File: src/rtl/kamus_pkg.sv
// Shared types and constants for the kamus_mem load/store stage.
package kamus_pkg;

  typedef enum logic [1:0] {
    MEM_NONE  = 2'd0,
    MEM_LOAD  = 2'd1,
    MEM_STORE = 2'd2
  } mem_op_e;

  typedef enum logic [1:0] {
    SZ_B = 2'd0,
    SZ_H = 2'd1,
    SZ_W = 2'd2
  } mem_size_e;

  typedef enum logic [1:0] {
    ST_IDLE   = 2'd0,
    ST_REQ    = 2'd1,
    ST_WAIT_R = 2'd2,
    ST_DONE   = 2'd3
  } state_e;

  localparam logic [3:0] CAUSE_LOAD_MISALIGN  = 4'd4;
  localparam logic [3:0] CAUSE_STORE_MISALIGN = 4'd6;

endpackage

File: src/rtl/kamus_lsu_align.sv
// Combinational lane logic: store byte-enables/data replication from the live request,
// misalignment detect, and load extract/extend from the captured request.
module kamus_lsu_align
  import kamus_pkg::*;
(
  input  logic [1:0]  st_size_i,
  input  logic [1:0]  st_off_i,
  input  logic [31:0] st_data_i,
  output logic [3:0]  be_o,
  output logic [31:0] wdata_o,
  output logic        misaligned_o,
  input  logic [1:0]  ld_size_i,
  input  logic [1:0]  ld_off_i,
  input  logic        ld_unsigned_i,
  input  logic [31:0] rdata_i,
  output logic [31:0] ld_data_o
);

  // Offset truncated to the natural alignment of the access size.
  function automatic logic [1:0] eff_off(input logic [1:0] size, input logic [1:0] off);
    case (size)
      SZ_B:    eff_off = off;
      SZ_H:    eff_off = {off[1], 1'b0};
      default: eff_off = 2'b00;
    endcase
  endfunction

  logic [1:0] w_st_off;
  logic [1:0] w_ld_off;
  logic [7:0] w_byte;
  logic [15:0] w_half;

  assign w_st_off = eff_off(st_size_i, st_off_i);
  assign w_ld_off = eff_off(ld_size_i, ld_off_i);

  always_comb begin
    // NOTE: every output gets a default first so no path can infer a latch.
    be_o         = 4'hF;
    wdata_o      = st_data_i;
    misaligned_o = 1'b0;
    case (st_size_i)
      SZ_B: begin
        be_o    = 4'b0001 << w_st_off;
        wdata_o = {4{st_data_i[7:0]}};
      end
      SZ_H: begin
        be_o         = 4'b0011 << w_st_off;
        wdata_o      = {2{st_data_i[15:0]}};
        misaligned_o = st_off_i[0];
      end
      default: misaligned_o = (st_off_i != 2'b00);
    endcase
  end

  always_comb begin
    w_byte    = rdata_i[7:0];
    w_half    = w_ld_off[1] ? rdata_i[31:16] : rdata_i[15:0];
    ld_data_o = rdata_i;
    case (w_ld_off)
      2'd1:    w_byte = rdata_i[15:8];
      2'd2:    w_byte = rdata_i[23:16];
      2'd3:    w_byte = rdata_i[31:24];
      default: w_byte = rdata_i[7:0];
    endcase
    case (ld_size_i)
      SZ_B:    ld_data_o = {{24{~ld_unsigned_i & w_byte[7]}}, w_byte};
      SZ_H:    ld_data_o = {{16{~ld_unsigned_i & w_half[15]}}, w_half};
      default: ld_data_o = rdata_i;
    endcase
  end

endmodule

File: src/rtl/kamus_mem.sv
// Memory/load-store stage: req/gnt/rvalid data port, registered writeback, upstream stall.
// Optional misaligned-access trap enabled by defining KAMUS_MISALIGN_TRAP_EN.
module kamus_mem
  import kamus_pkg::*;
#(
  parameter int ADDR_W = 32
) (
  input  logic              clk_i,
  input  logic              rst_i,
  input  logic              valid_i,
  output logic              ready_o,
  input  logic [1:0]        mem_op_i,
  input  logic [1:0]        mem_size_i,
  input  logic              mem_unsigned_i,
  input  logic [4:0]        rd_i,
  input  logic [31:0]       ex_i,
  input  logic [31:0]       rs2_value_i,
  output logic              dmem_req_o,
  output logic              dmem_we_o,
  output logic [ADDR_W-1:0] dmem_addr_o,
  output logic [3:0]        dmem_be_o,
  output logic [31:0]       dmem_wdata_o,
  input  logic              dmem_gnt_i,
  input  logic              dmem_rvalid_i,
  input  logic [31:0]       dmem_rdata_i,
  output logic              wb_valid_o,
  output logic              wb_we_o,
  output logic [4:0]        wb_rd_o,
  output logic [31:0]       wb_data_o,
  output logic              exc_o,
  output logic [3:0]        exc_cause_o,
  output logic [31:0]       exc_addr_o
);

  state_e      r_state;
  logic        r_is_store;
  logic [1:0]  r_size;
  logic        r_unsigned;
  logic [31:0] r_ex;
  logic [3:0]  r_be;
  logic [31:0] r_wdata;
  logic        r_wb_we;
  logic [4:0]  r_wb_rd;
  logic [31:0] r_wb_data;

  logic        w_accept;
  logic        w_in_req;
  logic        w_is_mem;
  logic        w_is_load;
  logic        w_trap;
  logic [3:0]  w_be;
  logic [31:0] w_wdata;
  logic        w_misaligned;
  logic [31:0] w_ld_data;

  kamus_lsu_align u_align (
    .st_size_i     (mem_size_i),
    .st_off_i      (ex_i[1:0]),
    .st_data_i     (rs2_value_i),
    .be_o          (w_be),
    .wdata_o       (w_wdata),
    .misaligned_o  (w_misaligned),
    .ld_size_i     (r_size),
    .ld_off_i      (r_ex[1:0]),
    .ld_unsigned_i (r_unsigned),
    .rdata_i       (dmem_rdata_i),
    .ld_data_o     (w_ld_data)
  );

  // Held low during reset so every output is 0 while rst_i is asserted.
  assign ready_o   = (r_state == ST_IDLE) & ~rst_i;
  assign w_accept  = valid_i & ready_o;
  assign w_is_load = (mem_op_i == MEM_LOAD);
  assign w_is_mem  = w_is_load | (mem_op_i == MEM_STORE);
  assign w_in_req  = (r_state == ST_REQ);

`ifdef KAMUS_MISALIGN_TRAP_EN
  logic        r_exc;
  logic [3:0]  r_exc_cause;

  assign w_trap = w_is_mem & w_misaligned;

  always_ff @(posedge clk_i or posedge rst_i) begin
    if (rst_i) begin
      r_exc       <= 1'b0;
      r_exc_cause <= 4'd0;
    end else if (w_accept) begin
      r_exc       <= w_trap;
      r_exc_cause <= w_is_load ? CAUSE_LOAD_MISALIGN : CAUSE_STORE_MISALIGN;
    end
  end

  assign exc_o       = (r_state == ST_DONE) & r_exc;
  assign exc_cause_o = exc_o ? r_exc_cause : 4'd0;
  assign exc_addr_o  = exc_o ? r_ex : 32'd0;
`else
  logic w_unused_misaligned;
  assign w_unused_misaligned = w_misaligned;
  assign w_trap      = 1'b0;
  assign exc_o       = 1'b0;
  assign exc_cause_o = 4'd0;
  assign exc_addr_o  = 32'd0;
`endif

  // NOTE: the async reset clears only control/capture flops; there is no storage array here.
  always_ff @(posedge clk_i or posedge rst_i) begin
    if (rst_i) begin
      r_state    <= ST_IDLE;
      r_is_store <= 1'b0;
      r_size     <= 2'd0;
      r_unsigned <= 1'b0;
      r_ex       <= 32'd0;
      r_be       <= 4'd0;
      r_wdata    <= 32'd0;
      r_wb_we    <= 1'b0;
      r_wb_rd    <= 5'd0;
      r_wb_data  <= 32'd0;
    end else begin
      // NOTE: state flops use non-blocking assignment so all updates see pre-edge values.
      case (r_state)
        ST_IDLE: if (w_accept) begin
          r_is_store <= (mem_op_i == MEM_STORE);
          r_size     <= mem_size_i;
          r_unsigned <= mem_unsigned_i;
          r_ex       <= ex_i;
          r_be       <= w_be;
          r_wdata    <= w_wdata;
          r_wb_rd    <= rd_i;
          r_wb_data  <= ex_i;
          r_wb_we    <= (rd_i != 5'd0) & (mem_op_i != MEM_STORE) & ~w_trap;
          r_state    <= (w_is_mem & ~w_trap) ? ST_REQ : ST_DONE;
        end
        ST_REQ: if (dmem_gnt_i) begin
          r_state <= r_is_store ? ST_DONE : ST_WAIT_R;
        end
        ST_WAIT_R: if (dmem_rvalid_i) begin
          r_wb_data <= w_ld_data;
          r_state   <= ST_DONE;
        end
        default: r_state <= ST_IDLE;
      endcase
    end
  end

  assign dmem_req_o   = w_in_req;
  assign dmem_we_o    = w_in_req & r_is_store;
  assign dmem_addr_o  = w_in_req ? {r_ex[ADDR_W-1:2], 2'b00} : '0;
  assign dmem_be_o    = w_in_req ? r_be : 4'd0;
  assign dmem_wdata_o = w_in_req ? r_wdata : 32'd0;

  assign wb_valid_o = (r_state == ST_DONE);
  assign wb_we_o    = r_wb_we;
  assign wb_rd_o    = r_wb_rd;
  assign wb_data_o  = r_wb_data;

endmodule

File: config.mk
export PLATFORM = asap7
export DESIGN_NAME = kamus_mem
export DESIGN_NICKNAME = d
export VERILOG_FILES = /design/src/rtl/kamus_pkg.sv /design/src/rtl/kamus_lsu_align.sv /design/src/rtl/kamus_mem.sv
export SDC_FILE = /design/constraint.sdc
export NUM_CORES = 1
export LEC_CHECK = 0
export BUFFER_PORTS_ARGS = -buffer_cell BUFx4_ASAP7_75t_R
export CAP_MARGIN = 20
export CORE_UTILIZATION = 48
export CORNER = BC
export CTS_CLUSTER_SIZE = 25
export DETAILED_ROUTE_END_ITERATION = 10
export MAX_ROUTING_LAYER = M5
export PLACE_DENSITY = 0.83
export SYNTH_ARGS = -nofsm -noshare
export SYNTH_HDL_FRONTEND = slang
export SYNTH_HIERARCHICAL = 1
export SYNTH_MINIMUM_KEEP_SIZE = 0
export SYNTH_SLANG_ARGS = --single-unit
export TNS_END_PERCENT = 20
File: constraint.sdc
# times in ps, capacitances in fF
create_clock -name clk_i -period 980 [get_ports clk_i]
set_input_delay 196 -clock clk_i [delete_from_list [all_inputs] [get_ports clk_i]]
set_output_delay 196 -clock clk_i [all_outputs]
set_load 1 [all_outputs]
==> results of run 1 <==
[routing by layer]
metal,up-vias,wire (um),track usage
M4,184,278,0.0304
M2,4301,899,0.252
M6,0,0,-
M5,0,200,0.0558
M1,2967,-,-
M3,671,1130,0.195
M7,-,0,-
[power groups by stage]
stage	clock network, mW	registers (mW)	logic [mW]
after global routing	0.0966	0.384	0.619
final	0.0908	0.379	0.593
after global placement	0	0.384	0.583
after CTS	0.0916	0.379	0.590
after detailed placement	0	0.384	0.589
after floorplan	0	0.375	0.445
[worst max-delay path, cell delays in order, from the launching register on]
cell,delay (ps)
DFFASRHQNx1_ASAP7_75t_R,68
INVx2_ASAP7_75t_R,62
NAND2x2_ASAP7_75t_R,95
BUFx3_ASAP7_75t_R,56
NOR2x1_ASAP7_75t_R,17
BUFx4_ASAP7_75t_R,23
[flip-flops by register name, summed over array words and instances (netlist names), 2 cells and up]
| register | cells |
|---|---|
| wb_rd_o | 5 |
| r_size | 2 |
| r_be | 4 |
| r_wdata | 32 |
| r_ex | 32 |
| wb_data_o | 32 |
| r_state | 2 |
[area by class of cell]
cell class / count / area share
flip-flops and latches: 112 / 0.329
well taps: 108 / 0.0244
clock inverters: 6 / 0.00395
clock buffers: 10 / 0.00846
repair buffers: 223 / 0.178
inverters: 90 / 0.0308
multi-input cells: 479 / 0.375
tie cells: 151 / 0.0511
[path summary, 6_finish.rpt]
| path | startpoint | end | slack [ps] |
|---|---|---|---|
| min in group asynchronous | rst_i | r_ex[4]$_DFFE_PP0P_ | 170 |
| worst min-delay path | wb_data_o[16]$_DFFE_PP0P_ | wb_data_o[16]$_DFFE_PP0P_ | 40 |
| worst min register to register | wb_data_o[16]$_DFFE_PP0P_ | wb_data_o[16]$_DFFE_PP0P_ | 40 |
| worst max-delay path | r_state[0]$_DFFE_PP0P_ | dmem_wdata_o[30] | 374 |
| max in group asynchronous | rst_i | r_wdata[12]$_DFFE_PP0P_ | 703 |
| worst max register to register | r_state[1]$_DFFE_PP0P_ | r_wdata[0]$_DFFE_PP0P_ | 638 |
==> flow_summary_export.csv, run 1 <==
group,metric,value,unit
outcome,outcome,"completed",
power_and_ir_drop,power_switching_share,0.379,
synth,post_synth_inst_count,787,
power_and_ir_drop,total_leakage_power,66.5,nW
cells_and_area,most_common_cell_after_layout_fill_and_taps_aside,"BUFx4_ASAP7_75t_R",
die,initial_core_utilization,0.484,
worst_hold_path,min_path_cells,1,
clock_tree,clock_transition_at_path_regs,24,ps
die,number_of_top_level_design_ports,258,
timing,timing.final.crit_share,0.619,
cells_and_area,combined_flip_flop_and_latch_cell_area,42.5,sq um
global_route,global_route.overflow_total,0,
drt,avgRoutedWirePerCell,2.12,um
synth,synth_area,103,sq um
placement,preCtsSetupSlack,434,ps
timing,final-max-slew-violation-count,0,
drt,detail_route.drc_violations,0,
run,drv.max_cap_violation_count,0,
critical_path,worst-endpoint-required,784,ps
clock_tree,h-tree-depth,3,
timing,finalSetupTns,0,ps
power_and_ir_drop,fin_total_pwr,1.06,mW
critical_path,worstRegToRegCells,7,
cells_and_area,layout-drive-gt1-share,0.394,
die,die-height,16.7,um
clock_tree,clkLatencyLatePin,50,ps
power_and_ir_drop,seq_power_share,0.357,
die,core_area,213,sq um
power_and_ir_drop,share_comb_of_total_power,0.558,
die,row_count,54,
cells_and_area,layout-area-overhead-vs-synth,25.2,%
clock_tree,cts_tree,"built",
clock_tree,cts.hold.buffers_added,0,
clock_tree,cts.sink_count,112,
placement,placement.io_buffers,218,
worst_hold_path,holdCritPathClass,"register to register",
power_and_ir_drop,p_sw,0.403,mW
timing,clock_skew,3.69,ps
cells_and_area,antenna_cells_inserted,0,
critical_path,timing.critical_path.fanout_max,37,
critical_path,worstSetupEndpointType,"output port",
drt,route.vias.total,8123,
drt,detail_route.vias_per_cell,6.89,
drt,firstDrtPassIters,4,
cells_and_area,final_util,0.606,
timing,fmax,1650,MHz
cells_and_area,multi_input_area,48.4,sq um
drt,drt_iter0_markers,268,
global_route,vias_in_the_first_global_route,7407,
timing,final_setup_violation_count,0,
critical_path,cp-start-kind,"register",
global_route,pin_count_of_the_biggest_net_entering_global_routing,115,
timing,post-route-min-period,606,ps
critical_path,worstPathArrival,410,ps
placement,routabilityCongestion,0.644,
cells_and_area,n_fill_cell,1189,
clock_tree,cts_buffer_depth,2,
cells_and_area,final_cell_area,129,sq um
synth,syn-mean-instance-area,0.131,sq um
power_and_ir_drop,irDropWorstVdd,2.57,mV
clock_tree,cts-buffers-inserted,9,
timing,timing.final.ws_setup,374,ps
die,die_x,16.7,um
cells_and_area,fin_cells,1179,
timing,worst_hold_slack,39.8,ps
timing,rsz0062_at_grt,"false",
power_and_ir_drop,power_per_cell_area,8230,nW/um^2
synth,synthesis.yosys.warnings,33,
placement,post_detail_place_hpwl,1910,um
die,floorplan.die_area,278,sq um
power_and_ir_drop,power.internal,0.660,mW
clock_tree,post_cts_resized,0,
drt,antenna_left,0,
global_route,grt_pass1_wl,3860,um
placement,placed_cell_areas,127,sq um
timing,worstMarginPinSlew,319,ps
timing,timing.slew.headroom,0.00459,
clock_tree,post-cts-setup-buffers,0,
global_route,grt_use_total,0.140,
clock_tree,clockRootBuffer,"BUFx4_ASAP7_75t_R",
cells_and_area,fin_nets,1177,
critical_path,timing_worst_setup_path_type,"register to output port",
cells_and_area,leading_cell_types_in_the_layout_fill_and_taps_excluded,"BUFx4_ASAP7_75t_R (227), DFFASRHQNx1_ASAP7_75t_R (112), TIEHIx1_ASAP7_75t_R (112)",
power_and_ir_drop,clock_power_share,0.085,
timing,report.final.hold_viol_count,0,
placement,placed_cells,1162,
drt,route.final.wire_length,2500,um
No activity file was read; power rests on OpenSTA's default activity.
==> run 2: changes to the inputs <==
--- a/config.mk
+++ b/config.mk
@@ -12,7 +12,7 @@
 export CTS_CLUSTER_SIZE = 25
 export DETAILED_ROUTE_END_ITERATION = 10
 export MAX_ROUTING_LAYER = M5
-export PLACE_DENSITY = 0.83
+export PLACE_DENSITY = 0.86
 export SYNTH_ARGS = -nofsm -noshare
 export SYNTH_HDL_FRONTEND = slang
 export SYNTH_HIERARCHICAL = 1
==> constraint.sdc (replaced) <==
# times in ps, capacitances in fF
create_clock -name clk_i -period 529 [get_ports clk_i]
set_input_delay 105.8 -clock clk_i [delete_from_list [all_inputs] [get_ports clk_i]]
set_output_delay 105.8 -clock clk_i [all_outputs]
set_load 1 [all_outputs]
==> run 2 against run 1 <==
- cell count barely moved
- register-to-register slack got worse by 460 ps
- clock power rose by 88%
- flip-flop and latch count did not move
- sequential power rose by 86%
- sequential share of layout area barely moved
- combinational power rose by 84%
- worst hold slack got worse by 0.53 ps
- non-clock buffer count did not move
- core utilization barely moved
- critical endpoint is now dmem_addr_o[25]
- highest routed layer unchanged
==> flow_summary_export.csv, run 2 (synthesis results as in run 1) <==
group,metric,value,unit
critical_path,r2r-start,"r_state[1]$_DFFE_PP0P_",
global_route,global_route.overflow_total,0,
cells_and_area,leading_cell_types_in_the_layout_fill_and_taps_excluded,"BUFx4_ASAP7_75t_R (227), DFFASRHQNx1_ASAP7_75t_R (112), TIEHIx1_ASAP7_75t_R (112)",
drt,antenna_left,0,
critical_path,worst-path-buf-inv,3,
die,die_x,16.7,um
critical_path,timing.critical_path.fanout_max,38,
critical_path,worstPathArrival,305,ps
global_route,grt_pass1_wl,3840,um
critical_path,timing_worst_setup_path_type,"register to output port",
timing,timing.slew.headroom,0.457,
drt,firstDrtPassIters,4,
clock_tree,post_cts_resized,0,
worst_hold_path,holdCritPathClass,"register to register",
critical_path,worst-r2r-setup-slack,178,ps
clock_tree,cts.sink_count,112,
cells_and_area,antenna_cells_inserted,0,
power_and_ir_drop,total_leakage_power,66.2,nW
cells_and_area,fin_nets,1177,
timing,final-max-slew-violation-count,0,
timing,timing.final.crit_share,0.777,
timing,post-route-min-period,411,ps
critical_path,worst_r2r_endpoint,"r_ex[8]$_DFFE_PP0P_",
die,die-height,16.7,um
clock_tree,cts.hold.buffers_added,0,
drt,route.vias.total,8076,
critical_path,worst-endpoint-required,423,ps
die,number_of_top_level_design_ports,258,
critical_path,cp-start-kind,"register",
critical_path,cpLargestDelayFamily,"simple AND/OR/NAND/NOR gates",
die,floorplan.die_area,278,sq um
global_route,grtUsagem2,0.250,
clock_tree,h-tree-depth,3,
clock_tree,post-cts-setup-buffers,0,
cells_and_area,most_common_cell_after_layout_fill_and_taps_aside,"BUFx4_ASAP7_75t_R",
critical_path,cp_slowest_stage_delay,68,ps
clock_tree,clkLatencyLatePin,50,ps
cells_and_area,layout-drive-gt1-share,0.393,
placement,routabilityCongestion,0.677,
power_and_ir_drop,irDropWorstVdd,5.81,mV
timing,fmax,2430,MHz
clock_tree,cts_buffer_depth,2,
timing,finalSetupTns,0,ps
clock_tree,clock_transition_at_path_regs,23,ps
timing,rsz0062_at_grt,"false",
power_and_ir_drop,power_per_cell_area,15300,nW/um^2
drt,avgRoutedWirePerCell,2.12,um
global_route,grt_use_total,0.139,
outcome,outcome,"completed",
clock_tree,clockRootBuffer,"BUFx4_ASAP7_75t_R",
drt,drt_iter0_markers,285,
clock_tree,cts_tree,"built",
die,row_count,54,
die,initial_core_utilization,0.484,
placement,post_detail_place_hpwl,1900,um
timing,worstMarginPinSlew,174,ps
global_route,vias_in_the_first_global_route,7341,
cells_and_area,layout-area-overhead-vs-synth,25.2,%
global_route,use_m3,0.195,
critical_path,worstRegToRegCells,6,
worst_hold_path,min_path_cells,1,
placement,placement.io_buffers,218,
critical_path,crit_slowest_cell,"DFFASRHQNx1_ASAP7_75t_R",
timing,clock_skew,3.85,ps
run,drv.max_cap_violation_count,0,
global_route,pin_count_of_the_biggest_net_entering_global_routing,114,
global_route,busiest_layer,"M2",
die,core_area,213,sq um
drt,detail_route.vias_per_cell,6.86,
drt,route.final.wire_length,2490,um
critical_path,crit_path_cell_chain,"INVx2, NAND2x2, BUFx6f, NOR2x1, BUFx4",
clock_tree,cts-buffers-inserted,9,
timing,report.final.hold_viol_count,0,
drt,detail_route.drc_violations,0,
timing,final_setup_violation_count,0,
worst_hold_path,hold-path-endpoint,"wb_data_o[14]$_DFFE_PP0P_",
worst_hold_path,worst_min_delay_path_startpoint,"wb_data_o[14]$_DFFE_PP0P_",
critical_path,worstSetupEndpointType,"output port",
placement,placed_cells,1163,
cells_and_area,fin_cells,1178,
global_route,globalRoutem4Util,0.0287,
[run 2: cell count changes in the layout (fill, tap and decap cells not counted)]
cell and change:
BUFx12_ASAP7_75t_R +1, BUFx16f_ASAP7_75t_R -1, BUFx2_ASAP7_75t_R +2, BUFx3_ASAP7_75t_R -1
BUFx6f_ASAP7_75t_R +2, INVx3_ASAP7_75t_R -2, INVx5_ASAP7_75t_R -2
[run 2: metal layers]
metal  wire (um)  up-vias
M1             -     2966
M2           877     4214
M3          1140      704
M4           286      192
M5           192        0
M6             0        0
M7             0        -
[run 2: worst max-delay path by stage]
| stage | startpoint | endpoint | slack, ps | depth (start not counted) |
|---|---|---|---|---|
| CTS | r_state[0]$_DFFE_PP0P_ | dmem_addr_o[20] | 124 | 5 |
| global route | r_state[0]$_DFFE_PP0P_ | dmem_addr_o[25] | 108 | 5 |
| floorplan | rst_i | ready_o | 36 | 2 |
| detailed placement | r_state[0]$_DFFE_PP0P_ | dmem_addr_o[20] | 181 | 5 |
| global placement | r_state[0]$_DFFE_PP0P_ | dmem_addr_o[21] | 187 | 5 |
| finish | r_state[0]$_DFFE_PP0P_ | dmem_addr_o[25] | 118 | 5 |
[run 2: layout make-up]
| class | instances | area [sq um] |
|---|---|---|
| fill | 1176 | 84.2 |
| sequential | 112 | 42.5 |
| clock buffer | 13 | 1.47 |
| tap | 108 | 3.15 |
| tie | 151 | 6.60 |
| clock inverter | 2 | 0.160 |
| timing repair buffer | 223 | 22.9 |
| inverter | 90 | 3.98 |
| multi-input combinational | 479 | 48.4 |
[run 2: power breakdown]
part           total (mW)  internal, mW  leakage [nW]  switching [mW]
Sequential          0.705         0.563          13.8           0.142
Combinational        1.09         0.598          51.1           0.496
Clock               0.171        0.0693          1.27           0.102
Total                1.97          1.23          66.2           0.740
[run 2: per-stage QoR]
step / total power, mW / util / area, sq um / worst slack [ps] / hold WS (ps)
2_1_floorplan: 1.52 / - / 110 / 35.5 / 38.0
3_3_place_gp: 1.79 / 0.598 / 127 / 187 / 39.1
3_5_place_dp: 1.80 / 0.598 / 127 / 181 / 39.3
4_1_cts: 1.97 / 0.605 / 129 / 124 / 39.6
5_1_grt: 2.04 / 0.605 / 129 / 108 / 40.3
6_report: 1.97 / 0.605 / 129 / 118 / 39.3
==> run 3: changes to the inputs <==
==> constraint.sdc (replaced) <==
# times in ps, capacitances in fF
create_clock -name clk_i -period 362 [get_ports clk_i]
set_input_delay 72.4 -clock clk_i [delete_from_list [all_inputs] [get_ports clk_i]]
set_output_delay 72.4 -clock clk_i [all_outputs]
set_load 1 [all_outputs]
==> run 3 against run 2 <==
- global-route usage increased by 0.41 points
- critical path depth unchanged
- flip-flop and latch count unchanged
- combinational power increased by 48%
- cell count increased by 0.59%
- sequential share of layout area decreased by 0.31 points
- critical path type unchanged
- largest cell class unchanged
==> flow_summary_export.csv, run 3 (synthesis results as in run 1) <==
group,metric,value,unit
power_and_ir_drop,seq_power_share,0.356,
placement,routabilityCongestion,0.685,
drt,avgRoutedWirePerCell,2.15,um
die,number_of_top_level_design_ports,258,
critical_path,worstSetupEndpointType,"output port",
critical_path,worst-endpoint-required,290,ps
timing,final-max-slew-violation-count,0,
drt,detail_route.vias_per_cell,6.90,
power_and_ir_drop,irDropWorstVdd,7.48,mV
outcome,outcome,"completed",
drt,firstDrtPassIters,4,
clock_tree,cts_buffer_depth,2,
timing,worstMarginPinSlew,200,ps
cells_and_area,fin_nets,1183,
timing,post-route-min-period,335,ps
global_route,vias_in_the_first_global_route,7619,
run,drv.max_cap_violation_count,0,
clock_tree,cts.sink_count,112,
global_route,pin_count_of_the_biggest_net_entering_global_routing,113,
timing,clock_skew,3.74,ps
clock_tree,cts.hold.buffers_added,0,
clock_tree,cts_tree,"built",
placement,placed_cell_areas,128,sq um
die,row_count,54,
worst_hold_path,holdCritPathClass,"input pin to register",
timing,rsz0062_at_grt,"false",
drt,route.vias.total,8180,
timing,finalSetupTns,0,ps
cells_and_area,most_common_cell_after_layout_fill_and_taps_aside,"BUFx4_ASAP7_75t_R",
timing,final_setup_violation_count,0,
drt,route.final.wire_length,2550,um
power_and_ir_drop,power.internal,1.78,mW
critical_path,crit_slowest_cell,"DFFASRHQNx1_ASAP7_75t_R",
drt,detail_route.drc_violations,0,
cells_and_area,layout-area-overhead-vs-synth,26.3,%
clock_tree,post_cts_resized,0,
timing,timing.slew.headroom,0.376,
die,floorplan.die_area,278,sq um
power_and_ir_drop,power_switching_share,0.386,
power_and_ir_drop,fin_total_pwr,2.89,mW
timing,timing.final.crit_share,0.925,
timing,fmax,2990,MHz
cells_and_area,antenna_cells_inserted,0,
die,initial_core_utilization,0.484,
critical_path,cpLargestDelayFamily,"buffers and inverters",
critical_path,timing_worst_setup_path_type,"register to output port",
die,die_x,16.7,um
cells_and_area,layout-drive-gt1-share,0.397,
placement,placement.io_buffers,218,
clock_tree,post-cts-setup-buffers,0,
critical_path,cp-start-kind,"register",
critical_path,worst-path-buf-inv,3,
critical_path,worstPathArrival,262,ps
clock_tree,h-tree-depth,3,
clock_tree,clock_transition_at_path_regs,27,ps
global_route,grt_use_total,0.143,
global_route,grt_pass1_wl,3950,um
die,die-height,16.7,um
power_and_ir_drop,p_sw,1.12,mW
global_route,global_route.overflow_total,0,
clock_tree,clockRootBuffer,"BUFx4_ASAP7_75t_R",
die,core_area,213,sq um
power_and_ir_drop,total_leakage_power,67.1,nW
cells_and_area,final_cell_area,130,sq um
drt,drt_iter0_markers,276,
power_and_ir_drop,share_comb_of_total_power,0.556,
power_and_ir_drop,power_per_cell_area,22200,nW/um^2
critical_path,timing.critical_path.fanout_max,21,
clock_tree,cts-buffers-inserted,9,
clock_tree,clkLatencyLatePin,51,ps
timing,report.final.hold_viol_count,0,
critical_path,cp_slowest_stage_delay,68,ps
cells_and_area,leading_cell_types_in_the_layout_fill_and_taps_excluded,"BUFx4_ASAP7_75t_R (227), DFFASRHQNx1_ASAP7_75t_R (112), TIEHIx1_ASAP7_75t_R (112)",
power_and_ir_drop,clock_power_share,0.088,
drt,antenna_left,0,
critical_path,crit_path_cell_chain,"INVx2, NAND2x2, BUFx3, NOR2x1, BUFx4",
placement,post_detail_place_hpwl,1950,um
==> run 3: cell types whose count changed in the layout (fill, tap and decap cells not counted), sizes merged <==
cell	delta
CKINVDC	+2
BUF	+2
INV	+3
==> run 3: routing by layer <==
metal	routed length (um)	part of all wire	global-route usage
M3	1190	0.47	0.208
M2	898	0.35	0.250
M7	0	0	-
M4	277	0.11	0.0306
M5	186	0.073	0.0540
M6	0	0	-
==> run 3: power groups by stage <==
| stage | clock network [mW] | registers [mW] | logic, mW |
|---|---|---|---|
| after floorplan | 0 | 1.01 | 1.20 |
| after global placement | 0 | 1.04 | 1.58 |
| after detailed placement | 0 | 1.04 | 1.60 |
| after CTS | 0.255 | 1.03 | 1.60 |
| after global routing | 0.268 | 1.04 | 1.67 |
| final | 0.254 | 1.03 | 1.61 |
==> run 3: area by class of cell <==
cell class,count,area (sq um)
Timing Repair Buffer,229,23.7
Tie cell,151,6.60
Clock inverter,7,1.11
Multi-Input combinational cell,479,48.4
Fill cell,1172,83.0
Inverter,90,3.98
Tap cell,108,3.15
Clock buffer,9,0.919
Sequential cell,112,42.5
==> run 3: worst paths after layout <==
check	startpoint	to	slack, ps	depth (start not counted)
min in group asynchronous	rst_i	wb_data_o[2]$_DFFE_PP0P_	41	3
max in group asynchronous	rst_i	wb_data_o[14]$_DFFE_PP0P_	238	4
min	ex_i[25]	r_ex[25]$_DFFE_PP0P_	37	2
max	r_state[0]$_DFFE_PP0P_	dmem_wdata_o[21]	27	5
max reg2reg	r_state[0]$_DFFE_PP0P_	r_wdata[1]$_DFFE_PP0P_	66	5
min reg2reg	wb_data_o[17]$_DFFE_PP0P_	wb_data_o[17]$_DFFE_PP0P_	40	1
==> run 3: per-stage QoR <==
stage	setup slack (ps)	utilization	hold WS (ps)	std cells
2_1_floorplan	54.0	-	38.0	936
3_3_place_gp	92.0	0.600	39.2	1168
3_5_place_dp	86.7	0.600	39.4	1168
4_1_cts	27.6	0.609	36.2	1184
5_1_grt	16.4	0.611	34.5	1185
6_report	27.3	0.611	37.2	1185
